<file path="src/rtl/irq_controller_prio.sv">
// ---------------------------------------------------------------------------
// irq_controller_prio
//
// Purpose:
//   Multi-source priority interrupt controller sitting between peripherals,
//   the CSR unit and the core's trap logic. Each source is either level or
//   rising-edge triggered. A source can be taken when its mie bit is set and
//   the global enable is set. The lowest pending index wins. The controller
//   tracks whether an exception was taken inside an interrupt handler, so the
//   interrupt context survives the nested exception.
//
// Ports:
//   clk_i          clock
//   rst_i          synchronous active-high reset
//   exception_i    synchronous exception being taken this cycle
//   irq_req_i      raw interrupt request lines (N_IRQ)
//   irq_mask_i     per-source enables, mie CSR bits (N_IRQ)
//   mie_i          global interrupt enable (mstatus.MIE)
//   mret_i         mret executing this cycle
//   irq_o          take the interrupt trap this cycle
//   irq_cause_o    mcause value for the interrupt (32)
//   irq_ack_o      one-hot acknowledge, pulsed together with irq_o (N_IRQ)
//   irq_pending_o  pending vector, unmasked (mip read value) (N_IRQ)
//   irq_ret_o      return from the interrupt handler
// ---------------------------------------------------------------------------
module irq_controller_prio #(
   parameter int          N_IRQ      = 16,
   parameter logic [15:0] EDGE_MASK  = 16'h0000,
   parameter int          CAUSE_BASE = 16
) (
   input  logic             clk_i,
   input  logic             rst_i,
   input  logic             exception_i,
   input  logic [N_IRQ-1:0] irq_req_i,
   input  logic [N_IRQ-1:0] irq_mask_i,
   input  logic             mie_i,
   input  logic             mret_i,
   output logic             irq_o,
   output logic [31:0]      irq_cause_o,
   output logic [N_IRQ-1:0] irq_ack_o,
   output logic [N_IRQ-1:0] irq_pending_o,
   output logic             irq_ret_o
);

   localparam logic [N_IRQ-1:0] EDGE_SRC    = EDGE_MASK[N_IRQ-1:0];
   localparam logic [31:0]      CAUSE_RESET = 32'h8000_0000 | 32'(CAUSE_BASE);

   // Two independent flags encoded as states: inside an interrupt handler,
   // inside an exception handler, or an exception nested in an interrupt.
   typedef enum logic [1:0] {
      IDLE    = 2'd0,
      IRQ     = 2'd1,
      EXC     = 2'd2,
      IRQ_EXC = 2'd3
   } state_t;

   state_t           state_q, state_d;
   logic [N_IRQ-1:0] pend_edge_q, pend_edge_d;
   logic [N_IRQ-1:0] req_prev_q, req_prev_d;
   logic [31:0]      cause_q, cause_d;

   logic [N_IRQ-1:0] pend;
   logic [N_IRQ-1:0] eligible;
   logic [N_IRQ-1:0] sel_onehot;
   logic [4:0]       sel;
   logic             exc_eff;
   logic             irq_take;
   logic [N_IRQ-1:0] ack;
   logic [31:0]      cause_now;

   // Pending vector and priority selection. Level sources follow the request
   // line directly; edge sources come from the stored pend register. The
   // loop runs from the top down so the lowest eligible index is kept last.
   always_comb begin
      pend       = (pend_edge_q & EDGE_SRC) | (irq_req_i & ~EDGE_SRC);
      eligible   = pend & irq_mask_i;
      sel        = '0;
      sel_onehot = '0;
      for (int i = N_IRQ - 1; i >= 0; i--) begin
         if (eligible[i]) begin
            sel        = 5'(i);
            sel_onehot = '0;
            sel_onehot[i] = 1'b1;
         end
      end
   end

   // Trap decision. Reset is folded in so that nothing is taken or returned
   // while the block is being reset, even if it was mid-handler.
   always_comb begin
      exc_eff   = exception_i || (state_q == EXC) || (state_q == IRQ_EXC);
      irq_take  = !rst_i && (state_q == IDLE) && !exception_i && mie_i && (|eligible);
      ack       = irq_take ? sel_onehot : '0;
      cause_now = 32'h8000_0000 | (32'(CAUSE_BASE) + {27'b0, sel});
      cause_d   = irq_take ? cause_now : cause_q;
   end

   // Edge capture. A fresh rising edge in the same cycle as the ack must not
   // be lost, so the set term is ORed in after the ack clear.
   always_comb begin
      pend_edge_d = ((pend_edge_q & ~ack) | (irq_req_i & ~req_prev_q)) & EDGE_SRC;
      req_prev_d  = irq_req_i;
   end

   // Handler nesting. An exception always takes priority over an mret in the
   // same cycle; a repeated exception inside EXC/IRQ_EXC does not add depth.
   always_comb begin
      state_d = state_q;
      case (state_q)
         IDLE: begin
            if (exception_i)   state_d = EXC;
            else if (irq_take) state_d = IRQ;
         end
         IRQ: begin
            if (exception_i)   state_d = IRQ_EXC;
            else if (mret_i)   state_d = IDLE;
         end
         EXC: begin
            if (!exception_i && mret_i) state_d = IDLE;
         end
         IRQ_EXC: begin
            if (!exception_i && mret_i) state_d = IRQ;
         end
         default: state_d = IDLE;
      endcase
   end

   // All state registers with synchronous reset.
   always_ff @(posedge clk_i) begin
      if (rst_i) begin
         state_q     <= IDLE;
         pend_edge_q <= '0;
         req_prev_q  <= '0;
         cause_q     <= CAUSE_RESET;
      end else begin
         state_q     <= state_d;
         pend_edge_q <= pend_edge_d;
         req_prev_q  <= req_prev_d;
         cause_q     <= cause_d;
      end
   end

   // The cause is shown live while trapping and held afterwards, so the CSR
   // unit can read it at any point during the handler.
   always_comb begin
      irq_o         = irq_take;
      irq_ack_o     = ack;
      irq_cause_o   = irq_take ? cause_now : cause_q;
      irq_pending_o = rst_i ? '0 : pend;
      irq_ret_o     = !rst_i && mret_i && !exc_eff;
   end

endmodule

</file>
<file path="config.mk">
export PLATFORM = ihp-sg13g2
export DESIGN_NAME = irq_controller_prio
export DESIGN_NICKNAME = d
export VERILOG_FILES = /design/src/rtl/irq_controller_prio.sv
export SDC_FILE = /design/constraint.sdc
export NUM_CORES = 1
export LEC_CHECK = 0
export BUFFER_PORTS_ARGS = -buffer_cell sg13g2_buf_2
export CORE_MARGIN = 24
export CORE_UTILIZATION = 43
export DETAILED_ROUTE_END_ITERATION = 8
export PLACE_DENSITY = 0.77
export SYNTH_ARGS = -nofsm -noshare
export SYNTH_HDL_FRONTEND = slang
export SYNTH_SLANG_ARGS = --single-unit
</file>
<file path="constraint.sdc">
create_clock -name clk_i -period 1.5 [get_ports clk_i]
set_clock_uncertainty 0.05 [all_clocks]
set_input_delay 0.3 -clock clk_i [delete_from_list [all_inputs] [get_ports clk_i]]
set_output_delay 0.3 -clock clk_i [all_outputs]
set_load 0.01 [all_outputs]
</file>
<file path="ihp-sg13g2_excerpts/config.mk">
# Excerpt of ihp-sg13g2/config.mk
# A value set with ?= is a default, which the design's own settings replace.
export DONT_USE_CELLS += \
sg13g2_lgcp_1 \
sg13g2_sighold \
sg13g2_slgcp_1 \
sg13g2_dfrbp_2
export MIN_ROUTING_LAYER    ?= Metal2
export MAX_ROUTING_LAYER    ?= Metal5
</file>
<file path="ihp-sg13g2_excerpts/tech.lef">
# Excerpt of ihp-sg13g2/lef/sg13g2_tech.lef
LAYER Metal1
  TYPE ROUTING ;
  DIRECTION HORIZONTAL ;
  PITCH 0.42 ;
  WIDTH 0.16 ;
END Metal1
LAYER Metal2
  TYPE ROUTING ;
  DIRECTION VERTICAL ;
  PITCH 0.48 ;
  WIDTH 0.20 ;
END Metal2
LAYER Metal3
  TYPE ROUTING ;
  DIRECTION HORIZONTAL ;
  PITCH 0.42 ;
  WIDTH 0.20 ;
END Metal3
LAYER Metal4
  TYPE ROUTING ;
  DIRECTION VERTICAL ;
  PITCH 0.48 ;
  WIDTH 0.20 ;
END Metal4
LAYER Metal5
  TYPE ROUTING ;
  DIRECTION HORIZONTAL ;
  PITCH 0.42 ;
  WIDTH 0.20 ;
END Metal5
# Excerpt of ihp-sg13g2/lef/sg13g2_stdcell.lef
SITE CoreSite
  CLASS CORE ;
  SIZE 0.48 BY 3.78 ;
END CoreSite
</file>
<file path="ihp-sg13g2_excerpts/setRC.tcl">
# Excerpt of ihp-sg13g2/setRC.tcl
# Resistance in kohm and capacitance in pF, per um of wire. Final timing uses extracted values instead.
set_layer_rc -layer Metal2 -resistance 2.53519E-03 -capacitance 1.69121E-04
set_layer_rc -layer Metal3 -resistance 1.54329E-03 -capacitance 1.82832E-04
set_layer_rc -layer Metal4 -resistance 6.31424E-04 -capacitance 1.66454E-04
set_layer_rc -layer Metal5 -resistance 6.84051E-04 -capacitance 8.57431E-05
set_wire_rc -signal -resistance 2.07259E-03 -capacitance 1.73072E-04
set_wire_rc -clock -resistance 2.48603E-03 -capacitance 1.44812E-04
</file>
<file path="ihp-sg13g2_excerpts/cells.lib">
/* Excerpt of the cell library that the flow read, with its values unchanged. Cells: for some kinds
   of gate, the type with the most total area after synthesis (run 1). It also covers part of the
   worst setup path after layout (run 1). Delay tables are given for some arcs of that path, cut to
   the rows and columns near its slews and loads. Of an arc's conditions, only those that set its
   delay on the path are kept. Further tables are examples, with their first few index points only.
   Other cells, attributes and tables are omitted. */
/* ihp-sg13g2/lib/sg13g2_stdcell_typ_1p20V_25C.lib */
library (sg13g2_stdcell_typ_1p20V_25C) {
  delay_model : table_lookup;
  capacitive_load_unit (1,pf);
  leakage_power_unit : "1pW";
  time_unit : "1ns";
  voltage_unit : "1V";
  nom_temperature : 25;
  nom_voltage : 1.2;
  operating_conditions (sg13g2_stdcell_typ_1p20V_25C) {
    process : 1;
    temperature : 25;
    voltage : 1.2;
  }
  lu_table_template (TIMING_DELAY_7x7ds1) {
    variable_1 : input_net_transition;
    variable_2 : total_output_net_capacitance;
  }
  power_lut_template (passive_POWER_7x1ds1) {
    variable_1 : input_transition_time;
  }
  cell (sg13g2_a21oi_2) {
    area : 14.5152;
    pin (Y) {
      direction : "output";
      function : "!((A1*A2)+B1)";
      timing () {
        related_pin : "B1";
        timing_sense : negative_unate;
        timing_type : combinational;
        when : "(A1 * !A2)";
        cell_fall (TIMING_DELAY_7x7ds1) {
          index_1 ("0.0186, 0.0966, 0.174");
          index_2 ("0.001, 0.0468, 0.078");
          values ( \
            "0.0200406, 0.0739098, 0.108519", \
            "0.0394624, 0.119988, 0.157618", \
            "0.0497939, 0.154382, 0.198627" \
          );
        }
      }
    }
    pin (A1) {
      direction : "input";
      capacitance : 0.00581304;
      rise_capacitance : 0.00575811;
      fall_capacitance : 0.00586796;
    }
    pin (A2) {
      direction : "input";
      capacitance : 0.00608028;
      rise_capacitance : 0.00617136;
      fall_capacitance : 0.0059892;
    }
    pin (B1) {
      direction : "input";
      capacitance : 0.00564011;
      rise_capacitance : 0.00578165;
      fall_capacitance : 0.00549856;
    }
  }
  cell (sg13g2_a22oi_1) {
    area : 10.8486;
    pin (Y) {
      direction : "output";
      function : "!((A1*A2)+(B1*B2))";
      timing () {
        related_pin : "A2";
        timing_sense : negative_unate;
        timing_type : combinational;
        when : "(A1 * B1)";
        cell_rise (TIMING_DELAY_7x7ds1) {
          index_1 ("0.0186, 0.0966");
          index_2 ("0.001, 0.0234");
          values ( \
            "0.0613914, 0.19217", \
            "0.0914372, 0.225951" \
          );
        }
      }
    }
    pin (A1) {
      direction : "input";
      capacitance : 0.00310361;
      rise_capacitance : 0.00308057;
      fall_capacitance : 0.00312665;
    }
    pin (A2) {
      direction : "input";
      capacitance : 0.00309569;
      rise_capacitance : 0.00314706;
      fall_capacitance : 0.00304433;
    }
    pin (B1) {
      direction : "input";
      capacitance : 0.00303787;
      rise_capacitance : 0.00317505;
      fall_capacitance : 0.0029007;
    }
    pin (B2) {
      direction : "input";
      capacitance : 0.00301539;
      rise_capacitance : 0.00307879;
      fall_capacitance : 0.002952;
    }
  }
  cell (sg13g2_and2_1) {
    area : 9.072;
    cell_leakage_power : 137.61;
    pin (X) {
      direction : "output";
      function : "(A*B)";
      timing () {
        related_pin : "B";
        timing_sense : positive_unate;
        timing_type : combinational;
        cell_rise (TIMING_DELAY_7x7ds1) {
          index_1 ("0.0186, 0.0966");
          index_2 ("0.001, 0.0234");
          values ( \
            "0.0708644, 0.139707", \
            "0.101782, 0.171414" \
          );
        }
      }
    }
    pin (A) {
      direction : "input";
      capacitance : 0.00254256;
      rise_capacitance : 0.00254437;
      fall_capacitance : 0.00254074;
    }
    pin (B) {
      direction : "input";
      capacitance : 0.00253612;
      rise_capacitance : 0.0025895;
      fall_capacitance : 0.00248274;
    }
  }
  cell (sg13g2_buf_2) {
    area : 9.072;
    pin (X) {
      direction : "output";
      function : "A";
      timing () {
        related_pin : "A";
        timing_sense : positive_unate;
        timing_type : combinational;
        cell_fall (TIMING_DELAY_7x7ds1) {
          index_1 ("0.0186, 0.0966, 0.174");
          index_2 ("0.001, 0.0468");
          values ( \
            "0.0610477, 0.122568", \
            "0.0973287, 0.160149", \
            "0.121182, 0.185907" \
          );
        }
      }
    }
    pin (A) {
      direction : "input";
      capacitance : 0.00261926;
      rise_capacitance : 0.002663;
      fall_capacitance : 0.00257552;
    }
  }
  cell (sg13g2_dfrbpq_1) {
    area : 48.9888;
    cell_leakage_power : 510.516;
    pin (Q) {
      direction : "output";
      function : "IQ";
    }
    pin (CLK) {
      direction : "input";
      capacitance : 0.00276968;
      rise_capacitance : 0.00296935;
      fall_capacitance : 0.00253673;
      internal_power () {
        rise_power (passive_POWER_7x1ds1) {
          index_1 ("0.0186, 0.0966, 0.174");
          values ( \
            "0.0110468, 0.0106605, 0.0106869" \
          );
        }
      }
    }
    pin (D) {
      direction : "input";
      capacitance : 0.00141962;
      rise_capacitance : 0.00140953;
      fall_capacitance : 0.00142972;
    }
    pin (RESET_B) {
      direction : "input";
      capacitance : 0.00508666;
      rise_capacitance : 0.00509659;
      fall_capacitance : 0.00507838;
    }
    ff (IQ,IQN) {
      clear : "RESET_B'";
      clocked_on : "CLK";
      next_state : "D";
    }
  }
  cell (sg13g2_nand2_1) {
    area : 7.2576;
    cell_leakage_power : 81.2456;
    pin (Y) {
      direction : "output";
      function : "!(A*B)";
    }
    pin (A) {
      direction : "input";
      capacitance : 0.00288593;
      rise_capacitance : 0.00292764;
      fall_capacitance : 0.00284422;
    }
    pin (B) {
      direction : "input";
      capacitance : 0.00297812;
      rise_capacitance : 0.00309603;
      fall_capacitance : 0.0028602;
    }
  }
  cell (sg13g2_nand4_1) {
    area : 10.8864;
    pin (Y) {
      direction : "output";
      function : "!(A*B*C*D)";
      timing () {
        related_pin : "C";
        timing_sense : negative_unate;
        timing_type : combinational;
        cell_fall (TIMING_DELAY_7x7ds1) {
          index_1 ("0.0966, 0.174, 0.3294");
          index_2 ("0.001, 0.0234, 0.039");
          values ( \
            "0.10484, 0.287102, 0.410026", \
            "0.122763, 0.31317, 0.436788", \
            "0.149237, 0.359991, 0.487556" \
          );
        }
      }
    }
    pin (A) {
      direction : "input";
      capacitance : 0.00287103;
      rise_capacitance : 0.00290247;
      fall_capacitance : 0.00283958;
    }
    pin (B) {
      direction : "input";
      capacitance : 0.00301034;
      rise_capacitance : 0.00310698;
      fall_capacitance : 0.00291369;
    }
    pin (C) {
      direction : "input";
      capacitance : 0.00302907;
      rise_capacitance : 0.00313842;
      fall_capacitance : 0.00291972;
    }
    pin (D) {
      direction : "input";
      capacitance : 0.00299934;
      rise_capacitance : 0.00312127;
      fall_capacitance : 0.00287742;
    }
  }
  cell (sg13g2_nor2b_1) {
    area : 9.072;
    cell_leakage_power : 130.258;
    pin (Y) {
      direction : "output";
      function : "!(A+!B_N)";
    }
    pin (A) {
      direction : "input";
      capacitance : 0.00292348;
      rise_capacitance : 0.00299738;
      fall_capacitance : 0.00284958;
    }
    pin (B_N) {
      direction : "input";
      capacitance : 0.00226593;
      rise_capacitance : 0.00229613;
      fall_capacitance : 0.00223574;
    }
  }
  cell (sg13g2_o21ai_1) {
    area : 9.072;
    pin (Y) {
      direction : "output";
      function : "!((A1+A2)*B1)";
      timing () {
        related_pin : "A1";
        timing_sense : negative_unate;
        timing_type : combinational;
        cell_rise (TIMING_DELAY_7x7ds1) {
          index_1 ("0.0966, 0.174");
          index_2 ("0.001, 0.0234");
          values ( \
            "0.0953483, 0.256032", \
            "0.113884, 0.283765" \
          );
        }
      }
    }
    pin (A1) {
      direction : "input";
      capacitance : 0.00337155;
      rise_capacitance : 0.00346418;
      fall_capacitance : 0.00327892;
    }
    pin (A2) {
      direction : "input";
      capacitance : 0.0033406;
      rise_capacitance : 0.00352754;
      fall_capacitance : 0.00315366;
    }
    pin (B1) {
      direction : "input";
      capacitance : 0.00320963;
      rise_capacitance : 0.00329962;
      fall_capacitance : 0.00311964;
    }
  }
}
</file>
# After elaboration in Yosys (flattened, before gate mapping)
# Cells that the tools add are included.
# classes
n_addsub	1
eq_ne	7
mux	42
n_bitwise	1
reduce_logical	15
# op_table
cell	n
$mux W16	18
$mux W5	13
$mux W32	1
$and A16 B16 Y16	1
$reduce_or A16 Y1	1
$mux W2	6
$mux W4	3
$pmux W2 S4	1
$logic_and A1 B1 Y1	7
$add A5 B5 Y6 const A	1
$ne A3 B3 Y1 const B	2
$eq A2 B2 Y1 const B	2
$ne A2 B1 Y1 const B	2
$reduce_and A4 Y1	1
$logic_not A1 Y1	3
$eq A2 B1 Y1 const B	1
$logic_not A2 Y1	1
$logic_or A1 B1 Y1	2
# word_totals
regBits	34
in_bits	37
output_inout_bits	66
elab_cells	68

# Logic depth before layout (Yosys ltp)
# Gate-level depths: netlist (run 1).
# logic_depth
depth_word	19
ltp_mapped	10
ltp_nobuf	5

# Worst setup path before layout (run 1)
# No wires, ideal clock.
# synth_path
path_type	input to output
start	in rst_i
end	out irq_ack_o[1]
t_arrival_ps	1258
t_required_ps	1150
path_slack_ps	-108
cell_stages	8
n_path_buf	4
cell_sequence	buf_1 > nor4_1 > and2_1 > buf_1 > o21ai_1 > buf_2 > buf_1 > nor3_1
# synth_between
elab_chain_len	6
# synth_lines
element	line	rtl
start: declaration	32	input logic rst_i,
$logic_not A1 Y1	92	irq_take = !rst_i && (state_q == IDLE) && !exception_i && mie_i && (|eligible);
$logic_and A1 B1 Y1 (4 in a row)	92	
$mux W16	93	ack = irq_take ? sel_onehot : '0;
end: declaration	40	output logic [N_IRQ-1:0] irq_ack_o,
# No other way between the ends.

# Worst setup path after layout (run 1)
# layout_path
start	in irq_mask_i[2]
end	out irq_cause_o[0]
# layout_between
elab_chain_len	6
elab_cells_between_ends	8
classes_between	add/sub: 1; mux: 4; bitwise: 1; reduce/logical: 2
# layout_lines
element	line	rtl
start: declaration	35	input logic [N_IRQ-1:0] irq_mask_i,
$and A16 B16 Y16 (*)	76	eligible = pend & irq_mask_i;
$mux W5 (3 in a row)	80	if (eligible[i]) begin
$add A5 B5 Y6	94	cause_now = 32'h8000_0000 | (32'(CAUSE_BASE) + {27'b0, sel});
$mux W32 (*)	148	irq_cause_o = irq_take ? cause_now : cause_q;
end: declaration	39	output logic [31:0] irq_cause_o,
# Mark *: on every way between the ends. The rest lies on a longest branch, timed or not.

# Cells and area after synthesis (run 1), for the excerpt's cell types
# synth_cells_by_type
cell	n	area_um2
dfrbpq_1	34	1665.6
and2_1	58	526.2
nor2b_1	19	172.4
nand2_1	20	145.2
a22oi_1	9	97.6
nand4_1	4	43.5
o21ai_1	4	36.3
buf_2	1	9.1
types not in the excerpt (17)	69	671.3
all cells	218	3367.2

# Slew, load and delay along the final worst setup path (run 1)
# Loads are pin plus wire capacitance. Wire resistance can move a delay away from a plain table lookup.
# layout_launch
path_type	input to output
port_arrival_ns	0.3000
# layout_arcs
cell	arc	edges	input_wire_delay_ns	input_slew_ns	fanout	load_cap_pF	cell_delay_ns
buf_2	A -> X	fall -> fall	0.0000	0.0001	2	0.0065	0.0598
a22oi_1	A2 -> Y	fall -> rise	0.0000	0.0226	2	0.0112	0.1227
nand4_1	C -> Y	rise -> fall	0.0001	0.1282	2	0.0110	0.1949
o21ai_1	A1 -> Y	fall -> rise	0.0001	0.1620	1	0.0040	0.1333
buf_2	A -> X	rise -> rise	0.0000	0.0949	3	0.0325	0.1413
buf_8	A -> X	rise -> rise	0.0006	0.0766	8	0.0621	0.1077
and2_1	B -> X	rise -> rise	0.0007	0.0445	1	0.0083	0.1035
a21oi_2	B1 -> Y	rise -> fall	0.0001	0.0460	1	0.0045	0.0318
buf_2	A -> X	fall -> fall	0.0000	0.0563	1	0.0174	0.1007
# layout_capture
t_arrival_ns	1.2978
t_required_ns	1.1500
path_slack_ns	-0.1478

==> results of run 1 <==
==> worst max-delay path: stages <==
cell and delay (ps):
buf_2 60, a22oi_1 120, nand4_1 190, o21ai_1 130, buf_2 140, buf_8 110, and2_1 100, a21oi_2 30
buf_2 100
==> metrics by stage <==
step | utilization | worst slack [ps] | cells
2_1_floorplan | - | -29.1 | 251
3_3_place_gp | 0.678 | -157 | 412
3_5_place_dp | 0.678 | -194 | 412
4_1_cts | 0.716 | -171 | 431
5_1_grt | 0.767 | -247 | 441
6_report | 0.767 | -148 | 441
==> area by class of cell <==
| cell class | count | area [um2] | share of cell area |
|---|---|---|---|
| Timing Repair Buffer | 186 | 1880 | 0.334 |
| Sequential cell | 34 | 1670 | 0.296 |
| Multi-Input combinational cell | 167 | 1630 | 0.290 |
| Tie cell | 34 | 247 | 0.0438 |
| Clock buffer | 9 | 131 | 0.0232 |
| Inverter | 5 | 39.9 | 0.00709 |
| Clock inverter | 6 | 32.7 | 0.00580 |
==> cells by family (layout without fill, tap and decap cells) <==
logic type             count (synthesis)  in the layout
other                                  1             34
AND/OR/NAND/NOR                      141            141
flip-flops                            34             34
AO/OA/AOI/OAI                         26             26
buffers and inverters                 16            206
==> repair_timing <==
action / 4_1_cts / 5_1_grt
endpoints found under the hold margin: 0 / 0
hold buffers: 0 / 0
setup endpoints to repair: 45 / 76
resized for setup: 10 / 39
setup buffers: 4 / 10
pin swaps: 10 / 18
==> flip-flops by register name (all words and copies together) (netlist names) <==
signal,cells
cause_q,32
state_q,2
==> final timing paths <==
| kind | cells past startpoint | to | slack (ps) | startpoint |
|---|---|---|---|---|
| hold / removal | 1 | cause_q[5] | 220 | cause_q[5] |
| setup / recovery | 9 | irq_cause_o[0] | -150 | irq_mask_i[2] |
| setup reg to reg | 8 | cause_q[13] | 210 | state_q[0] |
| hold reg to reg | 1 | cause_q[5] | 220 | cause_q[5] |
==> metal layers <==
layer | vias to the layer above | track usage
Metal2 | 876 | 0.173
Metal1 | 1156 | -
Metal5 | - | 0
Metal4 | 0 | 0
Metal3 | 36 | 0.105
==> where the power goes <==
group	switching, uW	total, uW	internal, uW
combinational	135	283	147
clock	202	434	231
sequential	2.04	1230	1230
total	340	1940	1600
==> cell usage in the layout (no fill, tap or decap), types with 6 or more instances in the layout <==
cell type  count
buf_2        101
buf_1         69
and2_1        57
tiehi         34
dfrbpq_1      33
nor2b_1       19
nand2_1       16
buf_8         12
inv_1         10
a22oi_1        9
buf_4          9
nand3_1        7
nor2_2         7
nand2b_1       6
a21oi_1        6
nor2_1         6
==> results by group, run 1 <==
Synth
  • Largest family of logic cells by synthesized area: simple AND/OR/NAND/NOR gates
  • Compound-Gate Fraction of Synth Area: 0.0807
  • Post-synth cell types: 25
  • Largest area contributor in the netlist: dfrbpq_1
  • Syn Inst Count: 218
  • Post-synth top area share: 0.495
  • Synthesized area per cell: 15.4 um2
  • Synth top area cells: dfrbpq_1 49%, and2_1 16%, nor2b_1 5.1%
  • Simple-gate share of the synthesized area: 0.376
  • Netlist Area Pre-Place: 3370 um2
  • Top-count cell post-synth: and2_1
  • Synth warn: 1
  • Synth cell count leaders: 58 x and2_1, 34 x dfrbpq_1, 20 x nand2_1
  • XOR/XNOR share of the synthesized area: 0
  • Multiplexer share of the synthesized area: 0
  • FF+latch count, synth: 34
  • Sequential fraction of the synthesis area: 0.495
  • Prevailing post-synth register cell: dfrbpq_1

Setup path
  • Arrival time worst endpoint: 1300 ps
  • Critical Path Fanout Max: 8
  • Startpoint Class: input port
  • Critical path class: in2out
  • Critical Path End Type: output port
  • WP data required: 1150 ps

Route
  • First-pass DRT Iterations: 4
  • Vias per cell: 4.69
  • ANT nets after route: 0
  • Initial DRC Count: 116
  • Routed Metal4 length: 159 um
  • Final WL: 9600 um
  • Metal3 wire len: about 4300 um
  • Vias: around 2100
  • Top routing layer in use: Metal4
  • DRC errors left: 0
  • Post-DR wirelength/cell: 21.8 um
  • Wire length on Metal2: 5180 um

STA
  • Slew HR: 0.914
  • Final Cycle Share: 1.10
  • Worst setup margin: -148 ps
  • Final setup viols: 47
  • Fmax: 0.607 GHz
  • RSZ-0062 raised after global routing: yes
  • Post-Route Setup TNS: -4840 ps
  • Final min period: 1650 ps
  • Max Slew Vio Count: 0
  • Endpoints failing hold: 0
  • Max-fanout violation count: 0
  • Hold slack: 222 ps
  • Worst-Margin Slew: 217 ps

CTS
  • Worst skew pair latency: 220 ps
  • Root Driver: buf_4
  • Clock transition at path regs: 40 ps
  • Total CTS buffers: 9
  • CTS sink cnt: 34
  • CTS max path bufs: 2
  • Clock tree from TritonCTS: done
  • H-tree levels: 3

Layout
  • Area grow syn2layout: 67.3%
  • Design Area, Final: 5630 um2
  • Fill count: between 300 and 400
  • Fin nets: 474
  • Share of layout cells above drive strength 1: 0.338
  • # diodes: 0

Floorplanning
  • Starting Density: 0.458
  • Core ar.: 7340 um2
  • Std cell rows: 22
  • I/O pin count: 103
  • Die width: 136 um
  • Die height: roughly 140 um
  • Tap Cells: 0
  • Die area: between 15000 and 20000 um2

Placement
  • DP Wirelength: 8100 um
  • Input/output buffers: 102
  • Global placement routability congestion: 0.580
  • Total placed instance area: between 4000 and 5000 um2

Status
  • Failing checks: negative setup slack
  • Status: finished, violations left

Power and ir drop
  • VDD IR max: roughly 0.0055 V
  • Pwr/cell area: 345 nW/um2
  • Power Total: 1940 uW
  • LEAKAGE: 0.150 uW

GRT
  • Global Route Usage Sum: 0.0675
  • First-pass GRT wire length: 13800 um
  • Gr ovfl total: 0
  • Initial antenna violation count: 0
  • Number of global-route vias before repair: 2080
  • Largest net degree at the start of global routing: 9

Worst hold path
  • Worst min path class: reg2reg

Flow run
  • Max Cap Viol: 0
Note: power is estimated with default switching activity, not from simulation.
==> run 2: changes to the inputs <==
--- a/config.mk
+++ b/config.mk
@@ -7,8 +7,9 @@
 export LEC_CHECK = 0
 export BUFFER_PORTS_ARGS = -buffer_cell sg13g2_buf_2
 export CORE_MARGIN = 24
-export CORE_UTILIZATION = 43
+export CORE_UTILIZATION = 45
 export DETAILED_ROUTE_END_ITERATION = 8
+export MAX_ROUTING_LAYER = Metal4
 export PLACE_DENSITY = 0.77
 export SYNTH_ARGS = -nofsm -noshare
 export SYNTH_HDL_FRONTEND = slang
==> constraint.sdc (replaced) <==
create_clock -name clk_i -period 1.9 [get_ports clk_i]
set_clock_uncertainty 0.05 [all_clocks]
set_input_delay 0.38 -clock clk_i [delete_from_list [all_inputs] [get_ports clk_i]]
set_output_delay 0.38 -clock clk_i [all_outputs]
set_load 0.01 [all_outputs]
==> run 2 against run 1 <==
  * The flow now finishes without violations
  * Sequential share of layout area rose by 5.3 points
  * Count of clock-buffer cells in the layout did not move
  * Worst setup slack improved by 180 ps
  * Via count fell by 11%
  * Design area fell by 15%
  * Utilization fell by 10 points
  * Combinational power fell by 45%
  * Flip-flop and latch count did not move
  * First-iteration DRC count fell by 20%
  * Critical path depth did not move
==> results by group, run 2 (synthesized netlist as in run 1, its figures left out) <==
Floorplanning
  • I/O pin count: 103 (unchanged)
  • Core ar.: 7190 um2 (was 7340 um2)
  • Tap Cells: 0 (unchanged)
  • Die height: 135 um (was 136 um)
  • Die area: 18100 um2 (was 18600 um2)
  • Starting Density: 0.469 (was 0.458)
  • Std cell rows: 22 (unchanged)
  • Die width: 135 um (was 136 um)

Layout
  • Register area: 1670 um2 (about the same)
  • Most flops, register: cause_q (unchanged)
  • Commonest cells after routing, fill and taps aside: 106 x buf_2, 58 x and2_1, 34 x dfrbpq_1, 34 x tiehi, 20 x nand2_1 (was 101 x buf_2, 69 x buf_1, 57 x and2_1)
  • Share of layout cells above drive strength 1: 0.312 (was 0.338)
  • Biggest regs: cause_q (32), state_q (2) (unchanged)
  • Area grow syn2layout: 41.8% (was 67.3%)
  • # diodes: 0 (unchanged)
  • Max reg flops: 32 (unchanged)
  • Most common cell after layout, fill and taps aside: buf_2 (unchanged)
  • Fill count: 379 (was 344)
  • Fin nets: 415 (was 474)
  • Multi-input combinational cell area: 1540 um2 (was 1630 um2)

Power and ir drop
  • Combinational power share: 0.106 (was 0.145)
  • Net Sw Power: 259 uW (was 340 uW)
  • Seq pwr share: 0.655 (was 0.632)
  • Switching fraction of total power: 0.175 (about the same)
  • Pwr/cell area: 310 nW/um2 (was 345 nW/um2)
  • LEAKAGE: 0.177 uW (was 0.150 uW)
  • Clk pwr share: 0.239 (was 0.223)
  • VDD IR max: 0.00552 V (was 0.00546 V)
  • Power Total: 1480 uW (was 1940 uW)
  • Internal Pwr Total: 1220 uW (was 1600 uW)

GRT
  • Gr ovfl total: 0 (unchanged)
  • Largest net degree at the start of global routing: 9 (unchanged)
  • Global Route Usage Sum: 0.0885 (was 0.0675)
  • Number of global-route vias before repair: 1899 (was 2080)
  • Initial antenna violation count: 0 (unchanged)
  • First-pass GRT wire length: 12400 um (was 13800 um)

Route
  • Vias: 1845 (was 2068)
  • Post-DR wirelength/cell: 22.6 um (was 21.8 um)
  • Initial DRC Count: 93 (was 116)
  • First-pass DRT Iterations: 4 (unchanged)
  • Final WL: 8630 um (was 9600 um)
  • Vias per cell: 4.83 (was 4.69)
  • ANT nets after route: 0 (unchanged)
  • DRC errors left: 0 (unchanged)

Setup path
  • Arrival time worst endpoint: 1440 ps (was 1300 ps)
  • Critical Path End Type: output port (unchanged)
  • WP data required: 1470 ps (was 1150 ps)
  • Critical Path Fanout Max: 8 (unchanged)
  • Startpoint Class: input port (unchanged)
  • FF-to-FF setup slack: 420 ps (was 210 ps)
  • Critical path class: in2out (unchanged)
  • Cells on worst reg2reg path: 9 (was 8)
  • Origin of the critical flop-to-flop path: state_q[1] (was state_q[0])
  • FF-to-FF End: cause_q[16] (was cause_q[13])

Worst hold path
  • Hold Path Sink: cause_q[11] (was cause_q[5])
  • Hold path depth: 1 (unchanged)
  • Worst min path class: reg2reg (unchanged)
  • Worst hold path startpoint: cause_q[11] (was cause_q[5])

CTS
  • Root Driver: buf_4 (unchanged)
  • CTS sink cnt: 34 (unchanged)
  • CTS max path bufs: 2 (unchanged)
  • H-tree levels: 3 (unchanged)
  • Clock transition at path regs: 40 ps (about the same)
  • Clock tree from TritonCTS: done (unchanged)
  • Worst skew pair latency: 220 ps (about the same)
  • Total CTS buffers: 9 (unchanged)

Placement
  • Input/output buffers: 102 (unchanged)
  • Global placement routability congestion: 0.737 (was 0.580)
  • DP Wirelength: 7470 um (was 8100 um)
  • Pre-CTS setup slack: 7.16 ps (was -194 ps)

STA
  • Endpoints failing hold: 0 (unchanged)
  • Post-Route Setup TNS: 0 ps (was -4840 ps)
  • Max-fanout violation count: 0 (unchanged)
  • Final setup viols: 0 (was 47)
  • Final min period: 1870 ps
  • Fmax: about 0.53 GHz
  • Final Cycle Share: 0.985
  • Worst setup margin: 29.2 ps (was -148 ps)
  • Max Slew Vio Count: 0 (unchanged)
  • Slew HR: 0.927 (was 0.914)
  • Worst-Margin Slew: 183 ps (was 217 ps)

Flow run
  • Max Cap Viol: 0 (unchanged)

Status
  • Status: finished, final reports clean (was finished, violations left)
[run 2: cell types whose count changed in the layout (fill, tap and decap cells not counted), moves of 5 or more]
cell    delta
buf_1     -51
buf_8     -12
nor2_1     +7
nor2_2     -7
buf_2      +5
[run 2: power groups by stage]
stage | Combinational, uW | Sequential (uW) | Clock [uW]
final | 157 | 968 | 353
after CTS | 155 | 968 | 362
after global placement | 152 | 979 | 0
after global routing | 176 | 967 | 396
after detailed placement | 154 | 979 | 0
after floorplan | 85.3 | 979 | 0
[run 2: per-layer routing]
layer	track usage	part of all wire	wire, um	vias up
Metal1	-	-	-	1039
Metal2	0.162	0.57	4930	790
Metal3	0.0996	0.42	3650	16
Metal4	0	0.0064	55	0
Metal5	-	0	0	-
[run 2: layout make-up]
type	count	area share
Inverter	5	0.00570
Multi-Input combinational cell	167	0.322
Clock buffer	9	0.0274
Sequential cell	34	0.349
Clock inverter	6	0.00684
Tie cell	34	0.0517
Timing Repair Buffer	127	0.238
[run 2: worst max-delay path, stage by stage]
cell     delay (ps)
buf_2            70
a22oi_1         130
nand4_1         190
o21ai_1         160
buf_2           120
buf_4           110
buf_4           110
and2_1           90
buf_2            80
[run 2: stage by stage]
stage | area (um2) | hold slack, ps | utilization | std cells
after global placement | 4580 | 213 | 0.638 | 366
after detailed placement | 4580 | 214 | 0.638 | 366
after CTS | 4750 | 226 | 0.661 | 381
after floorplan | 3610 | 203 | - | 251
final | 4780 | 223 | 0.665 | 382
after global routing | 4780 | 236 | 0.665 | 382
[run 2: repair_timing]
item	4_1_cts	5_1_grt
endpoints found under the hold margin	0	0
setup buffers	0	1
endpoints found under the setup margin	0	19
gates resized for setup	0	6
hold buffers	0	0
[run 2: worst max path at each step]
stage                         startpoint               to  slack (ps)
after floorplan                    rst_i     irq_ack_o[1]         130
after global placement    irq_mask_i[14]  irq_cause_o[17]          50
after CTS                  irq_req_i[14]  irq_cause_o[25]           2
final                       irq_req_i[8]  irq_cause_o[11]          30
after detailed placement   irq_req_i[14]  irq_cause_o[25]           7
after global routing        irq_req_i[8]   irq_cause_o[7]         -20
==> run 3: changes to the inputs <==
==> constraint.sdc (replaced) <==
create_clock -name clk_i -period 2.3 [get_ports clk_i]
set_clock_uncertainty 0.05 [all_clocks]
set_input_delay 0.46 -clock clk_i [delete_from_list [all_inputs] [get_ports clk_i]]
set_output_delay 0.46 -clock clk_i [all_outputs]
set_load 0.01 [all_outputs]
==> run 3 against run 2 <==
  * First-iteration DRC count is 22% lower
  * Via count is 1.4% lower
  * Clock power is 16% lower
  * Utilization is 1.2 points lower
  * Critical path depth stayed put
  * Worst setup slack better by 210 ps
  * Critical endpoint is now irq_cause_o[0]
  * Highest routed layer unchanged
==> results by group, run 3 (synthesized netlist as in run 1, its figures left out) <==
CTS
  • Total CTS buffers: 9 (unchanged)
  • CTS sink cnt: 34 (unchanged)
  • CTS max path bufs: 2 (unchanged)
  • Post-CTS Resized: 0 (unchanged)
  • Clock transition at path regs: 40 ps (about the same)
  • H-tree levels: 3 (unchanged)
  • Post-CTS Setup Inserts: 0 (unchanged)
  • CTS Hold Bufs: 0 (unchanged)
  • Clock tree from TritonCTS: done (unchanged)
  • Worst skew pair latency: 230 ps (was 220 ps)
  • Root Driver: buf_4 (unchanged)

STA
  • Worst setup margin: 243 ps (was 29.2 ps)
  • Fmax: a little under 0.5 GHz
  • Endpoints failing hold: 0 (unchanged)
  • Worst-Margin Slew: 237 ps (was 183 ps)
  • Final min period: 2060 ps
  • Hold slack: 221 ps (was 223 ps)
  • Slew HR: 0.905 (was 0.927)
  • Max Slew Vio Count: 0 (unchanged)
  • RSZ-0062 raised after global routing: no
  • Post-Route Setup TNS: 0 ps (unchanged)
  • Final setup viols: 0 (unchanged)
  • Max-fanout violation count: 0 (unchanged)
  • Final Cycle Share: 0.894

Floorplanning
  • Core ar.: 7190 um2 (unchanged)
  • I/O pin count: 103 (unchanged)
  • Starting Density: 0.469 (unchanged)
  • Die area: 18100 um2 (unchanged)
  • Die height: 135 um (unchanged)
  • Std cell rows: 22 (unchanged)
  • Tap Cells: 0 (unchanged)
  • Die width: 135 um (unchanged)

Placement
  • Input/output buffers: 102 (unchanged)
  • Post-Place Cells: 359 (was 366)
  • Pre-CTS setup slack: 267 ps (was 7.16 ps)
  • DP Wirelength: 7490 um (was 7470 um)
  • Global placement routability congestion: 0.731 (was 0.737)

GRT
  • Largest net degree at the start of global routing: 9 (unchanged)
  • Initial antenna violation count: 0 (unchanged)
  • First-pass GRT wire length: 12700 um (was 12400 um)
  • Number of global-route vias before repair: 1894 (was 1899)
  • Gr ovfl total: 0 (unchanged)
  • Global Route Usage Sum: 0.0916 (was 0.0885)

Power and ir drop
  • Pwr/cell area: 260 nW/um2 (was 310 nW/um2)
  • Clk pwr share: 0.243 (was 0.239)
  • VDD IR max: 0.00255 V (was 0.00552 V)
  • Combinational power share: 0.102 (was 0.106)
  • LEAKAGE: 0.177 uW (unchanged)
  • Power Total: 1220 uW (was 1480 uW)
  • Seq pwr share: 0.655 (about the same)
  • Switching fraction of total power: 0.177 (was 0.175)
  • Net Sw Power: 216 uW (was 259 uW)
  • Internal Pwr Total: 1000 uW (was 1220 uW)

Setup path
  • Critical path class: in2out (unchanged)
  • Critical Path End Type: output port (unchanged)
  • WP data required: 1790 ps (was 1470 ps)
  • Startpoint Class: input port (unchanged)
  • Arrival time worst endpoint: 1550 ps (was 1440 ps)
  • Critical Path Fanout Max: 8 (unchanged)

Layout
  • Most flops, register: cause_q (unchanged)
  • Max reg flops: 32 (unchanged)
  • Fin nets: 407 (was 415)
  • Share of layout cells above drive strength 1: 0.305 (was 0.312)
  • Non-Filler Instances: 374 (was 382)
  • Commonest cells after routing, fill and taps aside: 104 x buf_2, 58 x and2_1, 34 x dfrbpq_1, 34 x tiehi, 20 x nand2_1 (was 106 x buf_2, 58 x and2_1, 34 x dfrbpq_1, 34 x tiehi, 20 x nand2_1)
  • Fill count: 401 (was 379)
  • # diodes: 0 (unchanged)
  • Biggest regs: cause_q (32), state_q (2) (unchanged)
  • Most common cell after layout, fill and taps aside: buf_2 (unchanged)
  • Multi-input combinational cell area: 1540 um2 (unchanged)
  • Area grow syn2layout: 39.3% (was 41.8%)
  • Register area: 1670 um2 (unchanged)

Route
  • Vias: 1820 (was 1845)
  • Initial DRC Count: 73 (was 93)
  • Post-DR wirelength/cell: 23.2 um (was 22.6 um)
  • Vias per cell: 4.87 (was 4.83)
  • ANT nets after route: 0 (unchanged)
  • Final WL: 8680 um (was 8630 um)
  • First-pass DRT Iterations: 4 (unchanged)
  • DRC errors left: 0 (unchanged)

Status
  • Status: finished, final reports clean (unchanged)

Worst hold path
  • Worst min path class: reg2reg (unchanged)

Flow run
  • Max Cap Viol: 0 (unchanged)
run 3: worst paths after layout:
| check | start | endpoint | slack (ps) | depth (start not counted) |
|---|---|---|---|---|
| worst max-delay path | irq_req_i[10] | irq_cause_o[0] | 240 | 9 |
| worst min-delay path | cause_q[21] | cause_q[21] | 220 | 1 |
| worst max register to register | state_q[1] | cause_q[16] | 800 | 8 |
| worst min register to register | cause_q[21] | cause_q[21] | 220 | 1 |
run 3: power groups by stage:
stage	clock [uW]	sequential (uW)	combinational, uW
detailed placement	0	809	124
floorplan	0	809	70.4
finish	296	800	125
global placement	0	809	122
CTS	306	799	125
global route	337	798	139
run 3: cell type report:
class,count,share of cell area
clock buffer,9,0.0278
tie,34,0.0526
clock inverter,6,0.00696
sequential,34,0.355
multi-input combinational,167,0.328
inverter,5,0.00580
timing repair buffer,119,0.224
run 3: critical path, cell delays in order:
cell	delay, ps
buf_2	70
a22oi_1	160
nand4_1	210
o21ai_1	130
buf_2	140
buf_2	130
inv_1	70
a21oi_1	80
buf_2	100
run 3: layer usage:
| metal | up-vias | wire (um) | global-route usage |
|---|---|---|---|
| Metal4 | 0 | 130 | 0 |
| Metal3 | 29 | 3660 | 0.0998 |
| Metal2 | 771 | 4890 | 0.172 |
| Metal1 | 1020 | - | - |
| Metal5 | - | 0 | - |
run 3: through the flow:
| stage | util | cell area (um2) |
|---|---|---|
| after floorplan | - | 3610 |
| after global placement | 0.630 | 4530 |
| after detailed placement | 0.630 | 4530 |
| after CTS | 0.653 | 4690 |
| after global routing | 0.653 | 4690 |
| final | 0.653 | 4690 |
